<file path="src/rtl/fetch_unit.sv">
// Instruction fetch stage: owns the PC, registers big-endian instructions into IF/ID,
// and halts on misaligned or past-end PCs. Define FETCH_PERF_EN to add the perf_fetched counter.
module fetch_unit #(
   parameter logic [15:0] RESET_PC  = 16'd0,
   parameter int          MEM_BYTES = 100,
   parameter logic [15:0] NOP_INS   = 16'h0000
) (
   input  logic        clk,
   input  logic        reset,
   output logic [15:0] pcout,
   input  logic [15:0] insin,
   input  logic        stall,
   input  logic        branch_taken,
   input  logic [15:0] branch_target,
   output logic [15:0] if_ins,
   output logic [15:0] if_pc,
   output logic        if_valid,
   output logic        halt,
   output logic        fault
`ifdef FETCH_PERF_EN
   ,
   output logic [15:0] perf_fetched
`endif
);

   typedef enum logic [1:0] {
      ST_BOOT = 2'd0,
      ST_RUN  = 2'd1,
      ST_HALT = 2'd2
   } state_t;

   state_t      state;
   logic [15:0] pc;
   logic        past_end;
   logic        issue;

   assign pcout = pc;

   // Zero-extend to 32 bits so MEM_BYTES values near 64K still compare correctly.
   assign past_end = 32'(pc) > 32'(MEM_BYTES - 2);

   assign issue = (state == ST_RUN) && !branch_taken && !pc[0] && !past_end && !stall;

   // NOTE: state uses non-blocking assignments so every register samples pre-edge values.
   always_ff @(posedge clk) begin
      if (reset) begin
         state    <= ST_BOOT;
         pc       <= RESET_PC;
         if_ins   <= NOP_INS;
         if_pc    <= 16'd0;
         if_valid <= 1'b0;
         halt     <= 1'b0;
         fault    <= 1'b0;
      end else begin
         case (state)
            ST_BOOT: begin
               if_valid <= 1'b0;
               state    <= ST_RUN;
            end
            ST_RUN: begin
               if (branch_taken) begin
                  // Redirect wins over stall; the wrong-path fetch becomes a bubble.
                  pc       <= branch_target;
                  if_ins   <= NOP_INS;
                  if_valid <= 1'b0;
               end else if (pc[0]) begin
                  state    <= ST_HALT;
                  halt     <= 1'b1;
                  fault    <= 1'b1;
                  if_valid <= 1'b0;
               end else if (past_end) begin
                  state    <= ST_HALT;
                  halt     <= 1'b1;
                  fault    <= 1'b0;
                  if_valid <= 1'b0;
               end else if (issue) begin
                  if_ins   <= insin;
                  if_pc    <= pc;
                  if_valid <= 1'b1;
                  pc       <= pc + 16'd2;
               end
            end
            ST_HALT: begin
               if_valid <= 1'b0;
            end
            default: begin
               state    <= ST_BOOT;
               if_valid <= 1'b0;
            end
         endcase
      end
   end

`ifdef FETCH_PERF_EN
   always_ff @(posedge clk) begin
      if (reset) begin
         perf_fetched <= 16'd0;
      end else if (issue && (perf_fetched != 16'hFFFF)) begin
         perf_fetched <= perf_fetched + 16'd1;
      end
   end
`endif

endmodule

</file>
<file path="config.mk">
export PLATFORM = asap7
export DESIGN_NAME = fetch_unit
export DESIGN_NICKNAME = d
export VERILOG_FILES = /design/src/rtl/fetch_unit.sv
export SDC_FILE = /design/constraint.sdc
export NUM_CORES = 1
export LEC_CHECK = 0
export ABC_CLOCK_PERIOD_IN_PS = 860
export BUFFER_PORTS_ARGS = -buffer_cell BUFx2_ASAP7_75t_R
export CAP_MARGIN = 30
export CORE_MARGIN = 0.75
export CORE_UTILIZATION = 46
export CORNER = TC
export CTS_BUF_LIST = BUFx8_ASAP7_75t_R
export DETAILED_ROUTE_END_ITERATION = 12
export GPL_ROUTABILITY_DRIVEN = 1
export PLACE_DENSITY = 0.74
export REMOVE_ABC_BUFFERS = 1
export SLEW_MARGIN = 30
export SYNTH_ARGS = -nofsm -noshare
export SYNTH_HDL_FRONTEND = slang
export SYNTH_SLANG_ARGS = --single-unit
</file>
<file path="constraint.sdc">
# times in ps, capacitances in fF
create_clock -name clk -period 860 [get_ports clk]
set_clock_uncertainty 15 [all_clocks]
set_input_delay 86 -clock clk [delete_from_list [all_inputs] [get_ports clk]]
set_output_delay 86 -clock clk [all_outputs]
set_load 10 [all_outputs]
</file>
---- After elaboration in Yosys (flattened, before gate mapping) ----
Index checks and enable logic that the tools add are counted.
operators by class
  equality and inequality tests ........... 6
  mux-type cells .......................... 16
  multiply operators ...................... 0
  bitwise gates (word level) .............. 5
  shift-type cells ........................ 0
  add/subtract/negate cells ............... 1
  divide/modulo/power cells ............... 0
  order comparisons ....................... 1
  reductions and logical operators ........ 16
operator list
  cell                                                                   number
  16-bit two-way mux                                                     8
  16-bit by 2-bit adder with 16-bit output, second input constant        1
  16-bit by 7-bit > comparator with 1-bit output, second input constant  1
  2-bit two-way mux                                                      3
  2-bit inequality test, second input constant                           3
  2-bit case mux with 3 select lines                                     1
  3-bit AND reduction                                                    2
  1-bit NOT                                                              5
  5-bit AND reduction                                                    1
  5-bit OR reduction                                                     1
  1-bit logical AND                                                      4
  1-bit logical NOT                                                      4
  1-bit two-way mux                                                      4
  4-bit AND reduction                                                    1
  2-bit nonzero test                                                     2
  3-bit inequality test, second input constant                           1
  2-bit by 1-bit == test with 1-bit output, second input constant        1
  2-bit == test, second input constant                                   1
  2-bit logical NOT                                                      1
word-level totals
  output and inout bits ................... 51
  memories kept ........................... 0
  input bits .............................. 36
  RAM bits ................................ 0
  latch bits .............................. 0
  register bits ........................... 52
  memory bits (read-only) ................. 0
  word-level logic and storage cells ...... 53

---- Logic depth before layout (Yosys ltp) ----
  depth in word-level cells ............... 9
  gate-level depth with buffers ........... 8
  mapped depth without buffers ............ 5

---- Least setup slack after synthesis ----
Ideal clock, no wire load.
  path kind ............................... input to register
  start point ............................. input branch_taken
  end point ............................... register pc[6] (netlist: pcout[6])
  path buffers ............................ 2
  required time ........................... 827.6 ps
  arrival ................................. 271.3 ps
  stages on the path ...................... 7
  slack ................................... 556.3 ps
  cells stage by stage .................... BUFx3 > INVx1 > AND5x2 > AND3x4 > BUFx12f > AND3x1 > OA21x2
between the ends
  cells in the longest elaborated chain, start to end .. 7
  elaborated cells between the ends (all ways) .. 10
  those cells by class .................... 2 x eq/ne; 1 x mux; 7 x reduce/logical
ends and longest elaborated chain
  what                                  line  RTL
  from (decl)                           13    input logic branch_taken,
  1-bit logical NOT                     42    assign issue = (state == ST_RUN) && !branch_taken && !pc[0] && !past_end && !stall;
  1-bit logical AND (4 in a row)        42
  2-bit nonzero test (no source line)   n/a
  4-bit AND reduction (no source line)  n/a
  to (signal assigned)                  63    pc <= branch_target;
  to (signal assigned)                  80    pc <= pc + 16'd2;
  to (decl)                             33    logic [15:0] pc;
Parallel ways exist; a longest one is shown, timed or not.
A chain may end at the register's enable or synchronous reset.

---- Worst setup path in the final report ----
  start point ............................. register pc[1] (netlist: pcout[1])
  end point ............................... register pc[5] (netlist: pcout[5])
between the ends
  cells in the longest elaborated chain, start to end .. 6
  elaborated cells between the ends (all ways) .. 12
  those cells by class .................... 1 x add/sub; 1 x order compare; 1 x eq/ne; 4 x mux; 5 x reduce/logical
ends and longest elaborated chain
  what                                            line  RTL
  16-bit by 7-bit > comparator with 1-bit output  40    assign past_end = 32'(pc) > 32'(MEM_BYTES - 2);
  1-bit logical NOT                               42
  1-bit logical AND (2 in a row)                  42
  2-bit nonzero test (no source line)             n/a
  4-bit AND reduction (no source line)            n/a
Parallel ways exist; a longest one is shown, timed or not. The select of a mux whose other input is x is not followed.

==> qor.txt <==
# resized after CTS - 0
Leak - 39.8 nW
Synth area leader - DFFHQNx1
CTS H-tree depth - 2
First-pass GRT wire length - 1.05 mm
Core Rows - 32
Worst min-delay path class - flop to flop
Worst-margin pin slew - 209 ps
Worst path buffer plus inverter count - 0
Synthesized netlist cell count - 280
Peak supply drop - 0.00112 V
Power density cells - 3860 nW/um^2
Number of I/O port buffers - 85
Total CTS buffers - 5
Final period util - 0.391
Crit path largest cell delay - 75 ps
Combinational power share - 0.235
Post-DRT Antenna Nets - 0
Mapped cell area - 35.0 sq um
Routed len/inst - 1.54 microns
FMAX - 2980 MHz
Mapped Avg Cell Area - 0.125 sq um
Data required time at the worst endpoint - 893 ps
Top cell by count, worst path - OA211x2
Vias per Instance - 6.12
Slew margin rel. - 0.348
Total of max-cap violations - 0
Post-CTS Setup Repair Bufs - 0
Hold Buf Count CTS - 0
Clock transition at path regs - 20 ps
Die height - 10.2 microns
CTS tree - done
Layout area overhead - 20.8%
Post-synth top cells - INVx1, DFFHQNx1, NAND2x1, AND3x1, AOI21x1
Root buffer cell - BUFx8
Detailed Routing Iterations Pass 1 - 4
Final-report hold violation count - 0
Routed vias - 2564
Most frequent cell after synthesis - INVx1
Fin nets - 390
Primary FF master, synth - DFFHQNx1
Synth warnings - 1
Synth top area share - 0.433
Synth cell types - 31
Die width - 10.2 microns
#FFs+latches synth - 52
Sw Pwr - 51.4 uW
All-Layer GR Usage - 0.0780
Clk pwr share - 0.279
Fin. max-slew vios - 0
Top delay family on crit path - compound AO/OA/AOI/OAI gates
Number of global-route vias before repair - 2554
Ant diodes - 0
GPL Wtd Cong - 0.536
GRT Residual Overflow - 0
Slowest CP cell - DFFHQNx1
Critical path type - flop to flop
Setup WS post-layout - 524 ps
Type of element capturing the critical path - flop
Top cells by area, synth - DFFHQNx1, AOI21x1, INVx1
Setup WS pre-CTS - 449 ps
Final setup fails - 0
Longest Clk Path Bufs - 2
Routed WL - 644 microns
Residual DRC - 0
Iter 0 DRT Violations - 38
Sw frac - 0.315
CP cell instances - OA211x2, AO21x2, AND3x4, OA211x2, OR4x2
Status - finished clean
Design area - 42.3 sq um
Full die area - 105 sq um
Core area - 75.1 sq um
Asr flop ratio synth - 0
Cell-internal power - 112 uW
Initial Util - 0.466
Largest net degree at the start of global routing - 44
Share of cells above drive strength 1 - 0.383
Placed cell area - 41.2 sq um
Worst skew pair latency - 50 ps
Worst setup SP type - flop
# IOs - 87
Sequential area share after synthesis - 0.433
Setup TNS - 0 ps
Clock net sink count - 52
RSZ-0062 raised after global routing - false
Dpl hpwl - 461 microns
Tmin final - 336 ps
CP Data Arrival Time - 369 ps
Crit Path Max Fanout - 43
Flop pwr share - 0.486
registers in the layout (all words and copies together) (netlist names):
| signal | flops |
|---|---|
| halt | 1 |
| if_pc | 15 |
| if_valid | 1 |
| if_ins | 16 |
| pcout | 16 |
| state | 2 |
| fault | 1 |
cell type report:
cell class / count / area, sq um
clock buffers: 5 / 0.875
clock inverters: 3 / 0.219
fillers: 412 / 32.8
multi-input cells: 155 / 15.6
well taps: 64 / 1.87
flip-flops and latches: 52 / 15.2
tie cells: 1 / 0.0437
inverters: 54 / 2.38
repair buffers: 85 / 6.20
power by group through the flow:
stage	logic, mW	clock network (mW)	registers (mW)
2_1_floorplan	0.0292	0	0.0819
3_3_place_gp	0.0382	0	0.0823
3_5_place_dp	0.0384	0	0.0823
4_1_cts	0.0385	0.0460	0.0796
5_1_grt	0.0398	0.0480	0.0796
6_report	0.0383	0.0456	0.0795
placed cells by master, fill, tap and decap left out, drive strengths merged, types with 3 or more instances in the layout:
cell    Yosys  routed
AND3       25      25
DFFHQN     52      52
OA211      11      11
AO21       11      11
BUF        18      90
OR2         8       8
OR3        20      20
NOR2        3       3
INV        54      57
AOI21      21      21
AND2       12      12
OR4         3       3
NAND2      25      25
AND4        8       8
metrics by stage:
stage	util	std cells	power, mW	hold slack [ps]
3_3_place_gp	0.549	411	0.121	40.2
2_1_floorplan	-	262	0.111	36.0
6_report	0.563	419	0.163	39.3
5_1_grt	0.563	419	0.167	42.4
4_1_cts	0.563	419	0.164	39.8
3_5_place_dp	0.549	411	0.121	39.8
layer usage:
layer  GRT usage  wire [microns]
M2         0.170             252
M3         0.147             290
M4        0.0425              70
M5        0.0230              31
M6             0               0
M7             0               0
worst reg2reg max path, stage by stage (launching register included):
cell and delay (ps):
DFFHQNx1 75, OA211x2 44, AO21x2 34, AND3x4 56, OA211x2 71, OR4x2 40
cell families after synthesis:
kind of cell,after synthesis,synth area share
AOI/OAI and AO/OA,48,0.153
other,1,0.00125
buffers and inverters,72,0.122
and+or+nand+nor,107,0.291
DFF,52,0.433
final timing paths:
kind	start	endpoint	slack, ps	depth (start not counted)
setup reg to reg	pcout[1]	pcout[5]	524	5
hold / removal	halt	halt	39	1
hold reg to reg	halt	halt	39	1
setup / recovery	pcout[1]	pcout[5]	524	5
Note: power is estimated with default switching activity, not from simulation.
